$ cat src/rtl/wb_pkg.sv
// Shared definitions for the writeback scheduler: mux source encodings,
// scheduler states and the default device timeout.
package wb_pkg;

    localparam int WB_TIMEOUT_DEF = 16;
    localparam int WB_CNT_W_DEF   = 8;

    // Encodings double as the writeback-mux select value.
    localparam logic [2:0] WB_ALU = 3'd0;
    localparam logic [2:0] WB_DM  = 3'd1;
    localparam logic [2:0] WB_JAL = 3'd2;
    localparam logic [2:0] WB_SLT = 3'd3;
    localparam logic [2:0] WB_CP0 = 3'd4;
    localparam logic [2:0] WB_DEV = 3'd5;

    typedef enum logic [1:0] {
        IDLE     = 2'd0,
        DEV_WAIT = 2'd1,
        WRITE    = 2'd2,
        SKIP     = 2'd3
    } wb_state_e;

    // Sources that produce a register write without a bus handshake.
    function automatic logic src_is_local(input logic [2:0] src);
        return (src <= WB_CP0);
    endfunction

endpackage

$ cat src/rtl/wb_timeout_cnt.sv
// Clear/enable cycle counter with a terminal-count flag at TIMEOUT-1.
// Stops at the terminal count, so it can never wrap.
module wb_timeout_cnt #(
    parameter int TIMEOUT = 16,
    parameter int CNT_W   = 8
) (
    input  logic clk,
    input  logic rst_n,
    input  logic clr,
    input  logic en,
    output logic tc
);

    logic [CNT_W-1:0] cnt_reg;

    assign tc = (cnt_reg == CNT_W'(TIMEOUT - 1));

    always_ff @(posedge clk or negedge rst_n) begin
        if (!rst_n) begin
            cnt_reg <= '0;
        end else if (clr) begin
            cnt_reg <= '0;
        end else if (en && !tc) begin
            cnt_reg <= cnt_reg + 1'b1;
        end
    end

endmodule

$ cat src/rtl/wb_sched.sv
// Writeback scheduler: sequences register-file writes and, for bridge-device
// sources, a bounded request/ready read before the write.
module wb_sched
    import wb_pkg::*;
#(
    parameter int TIMEOUT = WB_TIMEOUT_DEF,
    parameter int CNT_W   = WB_CNT_W_DEF
) (
    input  logic        clk,
    input  logic        rst_n,
    input  logic        wb_start,
    input  logic [2:0]  wb_src,
    input  logic [4:0]  wb_dst,
    input  logic        flush,
    output logic        dev_req,
    input  logic        dev_ready,
    input  logic [31:0] dev_rdata,
    output logic [31:0] dev_data,
    output logic [2:0]  mem_to_reg,
    output logic        reg_we,
    output logic [4:0]  reg_waddr,
    output logic        busy,
    output logic        wb_done,
    output logic        dev_timeout
);

    wb_state_e   state_reg, state_next;
    logic        dev_req_reg, reg_we_reg, wb_done_reg, dev_timeout_reg;
    logic [2:0]  mem_to_reg_reg;
    logic [4:0]  reg_waddr_reg;
    logic [31:0] dev_data_reg;

    logic cnt_clr, cnt_en, cnt_tc;
    logic accept, dev_latch, timeout_hit;

    wb_timeout_cnt #(
        .TIMEOUT (TIMEOUT),
        .CNT_W   (CNT_W)
    ) u_timeout_cnt (
        .clk   (clk),
        .rst_n (rst_n),
        .clr   (cnt_clr),
        .en    (cnt_en),
        .tc    (cnt_tc)
    );

    always_comb begin
        state_next  = state_reg;
        cnt_clr     = 1'b0;
        cnt_en      = 1'b0;
        accept      = 1'b0;
        dev_latch   = 1'b0;
        timeout_hit = 1'b0;
        case (state_reg)
            IDLE: begin
                // Holding the counter clear here makes every DEV_WAIT entry start at zero.
                cnt_clr = 1'b1;
                if (wb_start && !flush) begin
                    accept = 1'b1;
                    if (wb_src == WB_DEV) begin
                        state_next = DEV_WAIT;
                    end else if (src_is_local(wb_src) && (wb_dst != 5'd0)) begin
                        state_next = WRITE;
                    end else begin
                        state_next = SKIP;
                    end
                end
            end
            DEV_WAIT: begin
                if (flush) begin
                    state_next = IDLE;
                end else if (dev_ready) begin
                    dev_latch  = 1'b1;
                    state_next = (reg_waddr_reg != 5'd0) ? WRITE : SKIP;
                end else if (cnt_tc) begin
                    timeout_hit = 1'b1;
                    state_next  = IDLE;
                end else begin
                    cnt_en = 1'b1;
                end
            end
            WRITE:   state_next = IDLE;
            SKIP:    state_next = IDLE;
            default: state_next = IDLE;
        endcase
    end

    // Strobes are registered from the next state so they line up with the state they decode.
    always_ff @(posedge clk or negedge rst_n) begin
        if (!rst_n) begin
            state_reg       <= IDLE;
            dev_req_reg     <= 1'b0;
            reg_we_reg      <= 1'b0;
            wb_done_reg     <= 1'b0;
            dev_timeout_reg <= 1'b0;
            mem_to_reg_reg  <= '0;
            reg_waddr_reg   <= '0;
            dev_data_reg    <= '0;
        end else begin
            state_reg       <= state_next;
            dev_req_reg     <= (state_next == DEV_WAIT);
            reg_we_reg      <= (state_next == WRITE);
            wb_done_reg     <= (state_next == WRITE) || (state_next == SKIP) || timeout_hit;
            dev_timeout_reg <= timeout_hit;
            if (accept) begin
                mem_to_reg_reg <= wb_src;
                reg_waddr_reg  <= wb_dst;
            end
            if (dev_latch) begin
                dev_data_reg <= dev_rdata;
            end
        end
    end

    assign dev_req     = dev_req_reg;
    assign reg_we      = reg_we_reg;
    assign wb_done     = wb_done_reg;
    assign dev_timeout = dev_timeout_reg;
    assign mem_to_reg  = mem_to_reg_reg;
    assign reg_waddr   = reg_waddr_reg;
    assign dev_data    = dev_data_reg;
    assign busy        = (state_reg != IDLE);

endmodule

$ cat config.mk
export PLATFORM = asap7
export DESIGN_NAME = wb_sched
export DESIGN_NICKNAME = d
export VERILOG_FILES = /design/src/rtl/wb_pkg.sv /design/src/rtl/wb_timeout_cnt.sv /design/src/rtl/wb_sched.sv
export SDC_FILE = /design/constraint.sdc
export NUM_CORES = 1
export LEC_CHECK = 0
export BUFFER_PORTS_ARGS = -buffer_cell BUFx2_ASAP7_75t_R
export CORE_ASPECT_RATIO = 0.7
export CORE_UTILIZATION = 45
export CORNER = WC
export CTS_CLUSTER_DIAMETER = 8
export DETAILED_ROUTE_END_ITERATION = 10
export GPL_ROUTABILITY_DRIVEN = 0
export PLACE_DENSITY = 0.77
export RECOVER_POWER = 100
export SLEW_MARGIN = 10
export SYNTH_ARGS = -nofsm -noshare
export SYNTH_HDL_FRONTEND = slang
export SYNTH_SLANG_ARGS = --single-unit
export TNS_END_PERCENT = 50
$ cat constraint.sdc
# times in ps, capacitances in fF
create_clock -name clk -period 450 [get_ports clk]
set_input_delay 112.5 -clock clk [delete_from_list [all_inputs] [get_ports clk]]
set_output_delay 112.5 -clock clk [all_outputs]
set_load 3 [all_outputs]
# Yosys cells after proc, flatten, opt, wreduce, memory -nomap -nowiden
# Index checks and enable logic that the tools add are counted.
dict set report classes {
  n_bitwise 0
  muxes 24
  n_eq_ne 8
  mul 0
  shifts 0
  div_mod_pow 0
  n_addsub 1
  n_lt_le_gt_ge 1
  reduce_logical 13
}
# cell count
set ops {}
lappend ops {{$mux 1} 16}
lappend ops {{$mux 8} 2}
lappend ops {{$mux 2} 5}
lappend ops {{$reduce_bool 5->1} 2}
lappend ops {{$add 8x1->8 const B} 1}
lappend ops {{$eq 2x2->1 const B} 4}
lappend ops {{$eq 8x4->1 const B} 1}
lappend ops {{$pmux 2 s3} 1}
lappend ops {{$eq 2x1->1 const B} 2}
lappend ops {{$reduce_bool 2->1} 2}
lappend ops {{$eq 3x3->1 const B} 1}
lappend ops {{$le 3x3->1 const B} 1}
lappend ops {{$logic_and 1x1->1} 3}
lappend ops {{$logic_not 1->1} 2}
lappend ops {{$logic_not 2->1} 1}
lappend ops {{$logic_or 1x1->1} 2}
lappend ops {{$reduce_or 2->1} 1}
dict set report totals {
  mem_bits_rw 0
  output_inout_bits 45
  latchBits 0
  rom_bits 0
  wordCells 56
  regBits 54
  n_memories 0
  inputBits 45
}

# Longest topological paths before layout
# Gate-level depths: netlist (run 1).
dict set report logic_depth {
  depth_word 9
  depth_mapped 6
  ltp_nobuf 4
}

# Cells and area by module
# A second synthesis (run 1) with hierarchy kept.
dict set report hier_totals {
  cells_unflattened 247
  area_unflattened_um2 35.925
}
# mod instances cells_per_inst seq_area_each_um2 area_per_inst_um2
set by_module_without_submodules {}
lappend by_module_without_submodules {wb_sched 1 204 17.438 29.481}
lappend by_module_without_submodules {wb_timeout_cnt 1 43 3.033 6.444}

# Worst setup path after synthesis (run 1)
# Ideal clock, no wire load.
dict set report synth_timing {
  kind {in2reg}
  start {in flush}
  end {reg dev_req_reg, in the netlist dev_req}
  path_buffers 2
  setup_time_ps 33.0
  required_ps 417.0
  path_slack_ps 73.0
  arrival_ps 344.1
  path_stages 6
  cell_sequence {INVx1 AND4x2 BUFx3 AO32x1 OA211x2 BUFx3}
}
dict set report synth_via {
  elab_chain_len 5
  elab_cells_between_ends 6
  classes_between {eq/ne: 1; mux: 3; reduce/logical: 2}
}
# element line_no
set synth_rtl {}
lappend synth_rtl {{start: declaration} wb_sched.sv:14} ;# input logic flush,
lappend synth_rtl {{$logic_not 1->1} wb_sched.sv:58} ;# if (wb_start && !flush) begin
lappend synth_rtl {{$logic_and 1x1->1} wb_sched.sv:58}
lappend synth_rtl {{$mux 2} wb_sched.sv:58}
lappend synth_rtl {{$pmux 2 s3 (*)} wb_sched.sv:54} ;# case (state_reg)
lappend synth_rtl {{$eq 2x1->1 (*)} wb_sched.sv:101} ;# dev_req_reg <= (state_next == DEV_WAIT);
lappend synth_rtl {{end signal: assignment} wb_sched.sv:101}
lappend synth_rtl {{end: declaration} wb_sched.sv:28} ;# logic dev_req_reg, reg_we_reg, wb_done_reg, dev_timeout_reg;
# Mark *: on every way between the ends. The rest lies on a longest branch, timed or not.
# A chain may end at the register's enable or synchronous reset.

# Worst setup path after layout (run 1)
dict set report layout_timing {
  start {reg state_reg[0]}
  end {out busy}
}
dict set report layout_via {
  elab_chain_len 1
}
# element line_no
set layout_rtl {}
lappend layout_rtl {{start: declaration} wb_sched.sv:27} ;# wb_state_e state_reg, state_next;
lappend layout_rtl {{start signal: assignment} wb_sched.sv:100} ;# state_reg <= state_next;
lappend layout_rtl {{$reduce_bool 2->1} wb_sched.sv:122} ;# assign busy = (state_reg != IDLE);
lappend layout_rtl {{end: declaration} wb_sched.sv:22} ;# output logic busy,
# Every way passes these cells.

==> flow_summary_export.csv, run 1 <==
group,metric,value,unit
timing,setup_tns,0,ps
timing,setup_violations,0,
timing,relSlewSlack,0.390,
setup_path,worstReg2RegStart,"state_reg[0]",
synthesis,synth_area_leaders,"DFFASRHQNx1 (55%), AO21x1 (9.7%), AND2x2 (7.3%), INVx1 (6.7%), NOR2x1 (2.8%)",
place,placedInstanceArea,47.0,µm²
global_routing,groute.usage.overall,0.0759,
floorplan,fp-row-count,27,
cts,clk_pin_slew,43,ps
setup_path,path_class,"reg2out",
setup_path,worstPathMaxFanout,7,
floorplan,dieArea,123,µm²
drt,first_pass_iters,3,
synthesis,ys_seq_area_frac,0.553,
global_routing,grt_max_degree,31,
global_routing,grt.busiest_layer,"M2",
drt,vias,2726,
timing,rsz0062_at_grt,"false",
floorplan,die_h,9.59,µm
timing,holdWs,47.3,ps
synthesis,synthCells,259,
power_and_ir_drop,leakage,474,nW
drt,viasPerCell,5.94,
cts,clk_latency,83,ps
setup_path,r2r_cells,5,
finish,drive_gt1_frac,0.390,
setup_path,worstSetupEndpointType,"output pin",
timing,finalCritPeriodShare,0.938,
cts,cts-resized-gates,0,
drt,initialDrtViolationCount,82,
cts,hold_buffers,0,
synthesis,yosysTopAreaCellShare,0.553,
timing,fin_worst_skew,5.84,ps
place,io_buffers,89,
finish,final_nets,449,
place,numPlacedInstances,451,
floorplan,io_pins,90,
synthesis,synth-seq-cells,54,
cts,cts_tree,"done",
timing,fin_crit,422,ps
hold_path,hold_class,"in2async",
run_status,status,"finished clean",
cts,ctsRootBufferMaster,"BUFx4",
finish,diodes,0,
global_routing,grt_use_m4,0.0402,
global_routing,m2_usage,0.174,
timing,tightest_slew,195,ps
global_routing,grt_overflow_total,0,
setup_path,rrSetupSlack,46,ps
setup_path,critical_path_arrival,310,ps
floorplan,initial_utilization,0.470,
synthesis,syn_area_per_cell,0.143,µm²
run,drv_cap,0,
floorplan,core_area,78.7,µm²
cts,cts.path.max_buffers,2,
floorplan,die-width,12.8,µm
cts,post-cts-setup-buffers,0,
finish,final_cell_count_no_fill,459,
cts,cts.sinks,54,
synthesis,synth_warnings,1,
timing,drv_slew,0,
timing,finalHoldViolCount,0,
global_routing,use_m3,0.135,
power_and_ir_drop,ir_drop,2540,µV
finish,largest_reg_flops,32,
synthesis,synth_area,37.0,µm²
power_and_ir_drop,powerDensity,6130,nW/µm²
cts,ctsHtreeMaxLevel,2,
setup_path,r2r-end,"dev_data[15]",
synthesis,yosysUniqueCellTypes,30,
drt,ant_nets,0,
synthesis,synth_area_leader_cell,"DFFASRHQNx1",
finish,area_growth,28.3,%
drt,route.detailed.drc,0,
global_routing,grt_pass1_vias,2666,
drt,routedWlPerCell,1.58,µm
place,dpl.hpwl,584,µm
finish,utilization,0.603,
timing,fmaxAchievable,2370,MHz
drt,wirelength,727,µm
cts,cts_buffers,5,
setup_path,cp-start-kind,"flip-flop",
setup_path,required,338,ps
global_routing,grt_pass1_wl,1210,µm
finish,fin_area,47.5,µm²
## cell type report
class	count	area, µm²
Clock buffer	7	0.656
Clock inverter	1	0.0729
Fill cell	450	31.2
Inverter	57	2.49
Multi-Input combinational cell	134	12.7
Sequential cell	54	20.5
Tap cell	54	1.57
Tie cell	54	2.36
Timing Repair Buffer	98	7.14
## critical path: stages, from the launching register on
cell         delay [ps]
DFFASRHQNx1         138
NAND2x1              44
BUFx2                44
## report_power, final
group	switching, mW	internal, mW	total [mW]
Sequential	0.00937	0.121	0.130
Clock	0.0324	0.0199	0.0524
Combinational	0.0617	0.0469	0.109
Total	0.104	0.187	0.291
## layer usage
| metal | vias up | routed length, µm |
|---|---|---|
| M7 | - | 0 |
| M6 | 0 | 0 |
| M4 | 47 | 100 |
| M2 | 1440 | 279 |
| M3 | 190 | 308 |
| M5 | 0 | 39 |
| M1 | 1049 | - |
## logic make-up (layout without fill, tap and decap cells)
family,after synthesis,after routing,share of synthesized area
flip-flops,54,54,0.553
AND/OR/NAND/NOR,78,78,0.196
buffers and inverters,70,163,0.102
other,1,54,0.00118
AO/OA/AOI/OAI,56,56,0.148
## cell usage after synthesis, drive strengths merged
cell type  number
AND5            1
TIEHI           1
NOR2           12
AOI221          1
OAI21           1
OA31            1
BUF            13
AND2           31
AND3            6
OR3             6
NAND2           4
OR2             5
OA21            7
AOI211          1
AND4            6
NOR3            1
OR4             2
INV            57
AO21           41
AOI21           1
DFFASRHQN      54
OA211           2
OR5             4
AO32            1
## worst max-delay path by stage
stage | start | to | slack, ps | depth (start not counted)
2_1_floorplan | flush | dev_req | 73 | 6
3_3_place_gp | flush | dev_data[16] | 54 | 6
3_5_place_dp | flush | dev_data[15] | 49 | 6
4_1_cts | state_reg[0] | busy | 28 | 2
5_1_grt | state_reg[0] | busy | 18 | 2
6_report | state_reg[0] | busy | 28 | 2
## through the flow
stage | setup WS [ps] | power [mW]
2_1_floorplan | 73.0 | 0.201
3_3_place_gp | 54.2 | 0.242
3_5_place_dp | 49.3 | 0.243
4_1_cts | 27.7 | 0.294
5_1_grt | 17.6 | 0.303
6_report | 27.7 | 0.291
## cell usage in the layout, fill, tap and decap left out, types with 2 or more instances in the layout
cell,count
OA211x2,2
BUFx2,100
INVx1,57
OA21x2,7
AND3x1,5
OR5x2,3
OR3x1,6
NOR2x1,12
AO21x1,41
AND2x2,31
BUFx4,5
TIEHIx1,54
AND4x1,5
NAND2x1,4
OR2x2,5
DFFASRHQNx1,54
No activity file was read; power rests on OpenSTA's default activity.
==> run 2: changes to the inputs <==
- CORE_UTILIZATION: 45 -> 52
- CTS_CLUSTER_SIZE: not set -> 8
- PLACE_DENSITY: 0.77 -> 0.86
- SYNTH_HIERARCHICAL: not set -> 1
- SYNTH_MINIMUM_KEEP_SIZE: not set -> 0
==> flow_summary_export.csv, run 2 <==
group,metric,value,unit
setup_path,critical_path_arrival,542,ps
power_and_ir_drop,p_sw_frac,0.363,
run_status,status,"finished with violations",
timing,fin_worst_skew,11.0,ps
timing,tightest_slew,255,ps
power_and_ir_drop,leakage,508,nW
synthesis,synth-seq-cells,54,
finish,diodes,0,
floorplan,dieArea,107,µm²
timing,relSlewSlack,0.202,
drt,vias,2695,
cts,cts_buffers,5,
drt,route.detailed.drc,0,
synthesis,synth_warnings,33,
cts,cts_tree,"done",
setup_path,worstSetupEndpointType,"flip-flop",
setup_path,cp-start-kind,"flip-flop",
cts,cts.sinks,54,
power_and_ir_drop,combPwrFrac,0.397,
cts,cts.path.max_buffers,2,
finish,final_cell_count_no_fill,464,
finish,layout_common_cells,"BUFx2 (122), DFFASRHQNx1 (54), TIEHIx1 (54), INVx1 (52)",
finish,largest_reg_flops,32,
finish,final_common_cell,"BUFx2",
place,numPlacedInstances,453,
drt,first_pass_iters,4,
drt,initialDrtViolationCount,104,
drt,wirelength,713,µm
synthesis,synth_area_leader_cell,"DFFASRHQNx1",
timing,setup_violations,1,
cts,ctsRootBufferMaster,"BUFx2",
floorplan,die-width,11.9,µm
cts,hold_buffers,0,
synthesis,synth_area,35.9,µm²
setup_path,required,523,ps
synthesis,yosysUniqueCellTypes,32,
global_routing,groute.usage.overall,0.0837,
synthesis,yosysTopAreaCellShare,0.570,
place,placedInstanceArea,47.2,µm²
floorplan,fp-row-count,25,
timing,fin_ws,-18.8,ps
global_routing,grt_overflow_total,0,
setup_path,crit_path_cell_trace,"AND4x1 -> AND3x1 -> OR5x2 -> INVx2 -> INVx3 -> OR5x1 -> XOR2x2 -> AND2x4",
finish,final_nets,458,
timing,fin_crit,469,ps
power_and_ir_drop,power.switching,0.113,mW
floorplan,io_pins,90,
setup_path,slowest_stage,"DFFASRHQNx1",
synthesis,synth_common_cells,"DFFASRHQNx1 (54), INVx1 (54), AND2x2 (40), AO21x1 (40), BUFx2 (8)",
cts,clk_pin_slew,76,ps
drt,ant_nets,0,
floorplan,die_h,8.95,µm
run,drv_cap,0,
synthesis,async_reset_ff_frac,1.00,
run_status,violations,"setup timing",
finish,fin_area,48.1,µm²
power_and_ir_drop,p_clk_frac,0.174,
synthesis,synthCells,247,
drt,routedWlPerCell,1.54,µm
timing,fmaxAchievable,2130,MHz
global_routing,grt_max_degree,40,
floorplan,initial_utilization,0.539,
hold_path,hold_class,"in2async",
timing,rsz0062_at_grt,"true",
cts,cts-resized-gates,0,
timing,drv_slew,0,
setup_path,worstPathMaxFanout,4,
cts,ctsHtreeMaxLevel,2,
power_and_ir_drop,total_power,0.310,mW
timing,setup_tns,-18.8,ps
floorplan,core_area,66.7,µm²
power_and_ir_drop,intPower,0.197,mW
finish,area_growth,33.9,%
power_and_ir_drop,seq_power_share,0.430,
timing,finalCritPeriodShare,1.04,
synthesis,synth_area_leaders,"DFFASRHQNx1 (57%), AND2x2 (9.7%), AO21x1 (9.7%), INVx1 (6.6%), BUFx2 (1.6%)",
setup_path,critPathMaxStageDelay,109,ps
drt,viasPerCell,5.81,
power_and_ir_drop,ir_drop,2860,µV
synthesis,ys_seq_area_frac,0.570,
global_routing,grt_pass1_wl,1140,µm
synthesis,syn_area_per_cell,0.145,µm²
global_routing,grt_pass1_vias,2601,
finish,drive_gt1_frac,0.447,
finish,utilization,0.721,
place,dpl.hpwl,581,µm
place,io_buffers,89,
power_and_ir_drop,powerDensity,6450,nW/µm²
setup_path,path_class,"reg2reg",
synthesis,synth-main-ff-cell,"DFFASRHQNx1",
timing,finalHoldViolCount,0,
cts,clk_latency,88,ps
run 2: cell types whose count changed after synthesis, sizes merged, moves of 2 or more:
cell	before	now
NAND2	4	6
AND4	6	3
AND2	31	41
INV	57	54
OA21	7	4
NOR2	12	3
OAI21	1	3
BUF	13	10
OR3	6	2
run 2: path summary, 6_finish.rpt:
| path | start | end | slack (ps) | cells past startpoint |
|---|---|---|---|---|
| setup / recovery | u_timeout_cnt/cnt_reg[7] | u_timeout_cnt/cnt_reg[7] | -19 | 8 |
| max in group asynchronous | rst_n | dev_data[2] | 234 | 2 |
| hold / removal | rst_n | u_timeout_cnt/cnt_reg[7] | 17 | 1 |
| setup reg to reg | u_timeout_cnt/cnt_reg[7] | u_timeout_cnt/cnt_reg[7] | -19 | 8 |
| hold reg to reg | dev_data[19] | dev_data[19] | 99 | 2 |
| min in group clk | wb_dst[4] | reg_waddr[4] | 40 | 2 |
run 2: cell families (layout without fill, tap and decap cells):
logic type / after synthesis / after routing / synth area share
buffers and inverters: 64 / 179 / 0.0901
AO/OA/AOI/OAI: 51 / 51 / 0.133
XOR/XNOR: 2 / 2 / 0.00893
flip-flops: 54 / 54 / 0.570
other: 2 / 54 / 0.00244
AND/OR/NAND/NOR: 74 / 74 / 0.196
run 2: critical path, delay by kind of cell (launching register included):
kind                      cells  cell delay (ps)
and+or+nand+nor               5              253
DFF                           1              109
xor gates and xnor gates      1               55
buffers and inverters         2               35
run 2: power groups by stage:
stage	sequential, mW	combinational (mW)	clock [mW]
after global routing	0.135	0.129	0.0568
final	0.133	0.123	0.0539
after global placement	0.136	0.122	0
after detailed placement	0.136	0.123	0
after CTS	0.133	0.124	0.0541
after floorplan	0.136	0.0779	0
run 2: metrics by stage:
step	hold WS (ps)	setup WS (ps)
floorplan	84.3	-90.5
global placement	102	-11.3
detailed placement	102	-14.4
CTS	18.0	-17.5
global route	14.6	-28.4
finish	16.6	-18.8
run 2: final cells by class:
| class | count | area, µm² |
|---|---|---|
| fillers | 362 | 18.6 |
| tie cells | 54 | 2.36 |
| clock inverters | 2 | 0.190 |
| well taps | 50 | 1.46 |
| repair buffers | 117 | 8.53 |
| flip-flops and latches | 54 | 20.5 |
| inverters | 54 | 2.41 |
| multi-input cells | 127 | 12.1 |
| clock buffers | 6 | 0.569 |
run 2: routing by layer:
metal	routed length (µm)	global-route usage
M5	36	0.0291
M7	0	0
M2	244	0.191
M6	0	0
M4	130	0.0450
M3	302	0.150
run 2: what timing repair did:
| action | in CTS | in global routing |
|---|---|---|
| setup endpoints to repair | 1 | 3 |
| pin swaps | 2 | 0 |
| setup buffers | 1 | 2 |
==> run 3: changes to the inputs <==
- PLACE_DENSITY: 0.86 -> 0.91
==> flow_summary_export.csv, run 3 (synthesized netlist as in run 2, its figures left out) <==
group,metric,value,unit
drt,wirelength,731,µm
power_and_ir_drop,ir_drop,2650,µV
power_and_ir_drop,leakage,506,nW
global_routing,grt_max_degree,55,
finish,fill_cells,338,
drt,first_pass_iters,3,
place,io_buffers,89,
setup_path,worstSetupEndpointType,"flip-flop",
hold_path,hold_class,"in2reg",
setup_path,crit_family,"simple AND/OR/NAND/NOR gates",
finish,drive_gt1_frac,0.447,
global_routing,grt_pass1_vias,2535,
place,placedInstanceArea,47.1,µm²
drt,ant_nets,0,
setup_path,r2r-end,"u_timeout_cnt/cnt_reg[7]",
finish,layout_common_cells,"BUFx2 (122), DFFASRHQNx1 (54), TIEHIx1 (54), INVx1 (52)",
cts,cts_tree,"done",
cts,ctsRootBufferMaster,"BUFx2",
cts,cts_buffers,5,
timing,relSlewSlack,-0.0922,
global_routing,groute.usage.overall,0.0873,
setup_path,crit_buf_inv,2,
run,drv_cap,0,
cts,hold_buffers,0,
power_and_ir_drop,powerDensity,6380,nW/µm²
timing,setup_violations,3,
floorplan,dieArea,107,µm²
setup_path,cp-start-kind,"flip-flop",
cts,clk_pin_slew,70,ps
setup_path,startpoint,"u_timeout_cnt/cnt_reg[6]",
timing,rsz0062_at_grt,"true",
setup_path,crit_path_cell_trace,"AND4x1 -> AND3x1 -> OR5x2 -> INVx2 -> INVx3 -> OR5x1 -> XOR2x2 -> AND2x4",
timing,finalCritPeriodShare,1.06,
global_routing,grt_overflow_total,0,
setup_path,required,520,ps
cts,ctsHtreeMaxLevel,2,
drt,viasPerCell,5.84,
finish,utilization,0.720,
setup_path,worstReg2RegStart,"u_timeout_cnt/cnt_reg[6]",
setup_path,critical_path_arrival,548,ps
setup_path,rrSetupSlack,-28,ps
finish,largest_reg_flops,32,
setup_path,critPathMaxStageDelay,108,ps
floorplan,die-width,11.9,µm
finish,diodes,0,
finish,final_common_cell,"BUFx2",
drt,routedWlPerCell,1.58,µm
floorplan,die_h,8.95,µm
floorplan,initial_utilization,0.539,
finish,fin_area,48.0,µm²
floorplan,core_area,66.7,µm²
setup_path,slowest_stage,"DFFASRHQNx1",
place,dpl.hpwl,589,µm
finish,final_cell_count_no_fill,464,
finish,area_growth,33.7,%
floorplan,fp-row-count,25,
timing,fin_ws,-28.2,ps
timing,fin_worst_skew,10.3,ps
cts,cts.path.max_buffers,2,
floorplan,io_pins,90,
timing,fmaxAchievable,2090,MHz
run_status,status,"finished with violations",
drt,vias,2710,
setup_path,crit_end,"u_timeout_cnt/cnt_reg[7]",
cts,clk_latency,86,ps
timing,holdWs,46.3,ps
drt,initialDrtViolationCount,76,
timing,setup_tns,-33.8,ps
finish,final_nets,458,
timing,fin_crit,478,ps
timing,drv_slew,55,
place,numPlacedInstances,452,
setup_path,path_class,"reg2reg",
setup_path,path_depth,8,
setup_path,r2r_cells,8,
timing,tightest_slew,350,ps
drt,route.detailed.drc,0,
run_status,violations,"slew limit, setup timing",
timing,finalHoldViolCount,0,
setup_path,worstPathMaxFanout,5,
global_routing,grt_pass1_wl,1180,µm
cts,cts.sinks,54,
==> run 3: power by group <==
group	internal (mW)	leakage (nW)	switching (mW)	total [mW]
Clock	0.0165	10.1	0.0329	0.0494
Combinational	0.0531	381	0.0700	0.123
Sequential	0.125	115	0.00813	0.134
==> run 3: final cells by class <==
class                      count  area [µm²]  share of cell area
multi-input combinational    127        12.1               0.253
clock inverter                 2       0.146             0.00303
timing repair buffer         117        8.53               0.178
sequential                    54        20.5               0.426
clock buffer                   6       0.539              0.0112
inverter                      54        2.41              0.0501
tap                           50        1.46              0.0303
tie                           54        2.36              0.0492
==> run 3: timing repair <==
item | in CTS | in global routing
hold endpoints to repair | 0 | 0
pin swaps | 2 | 2
setup endpoints to repair | 3 | 3
gates resized for setup | 0 | 0
setup buffers | 4 | 0
==> run 3: how the worst min path moves through the flow <==
stage	from	to	slack [ps]	cells after the start
after floorplan	rst_n	dev_data[0]	84	0
after global placement	dev_data[3]	dev_data[3]	102	2
after detailed placement	dev_data[22]	dev_data[22]	102	2
after CTS	wb_dst[1]	reg_waddr[1]	45	2
after global routing	wb_dst[3]	reg_waddr[3]	39	2
final	wb_dst[1]	reg_waddr[1]	46	2
==> run 3: metal layers <==
layer	GRT usage	up-vias	wire length, µm
M5	0.0311	0	37
M4	0.0400	42	118
M1	-	1040	-
M7	0	-	0
M2	0.200	1424	250
M6	0	0	0
M3	0.161	204	325
==> run 3: stage by stage <==
step	power [mW]	setup slack, ps
finish	0.307	-28.2
CTS	0.308	-25.7
global route	0.318	-37.2
global placement	0.258	-12.5
detailed placement	0.260	-24.5
floorplan	0.214	-90.5
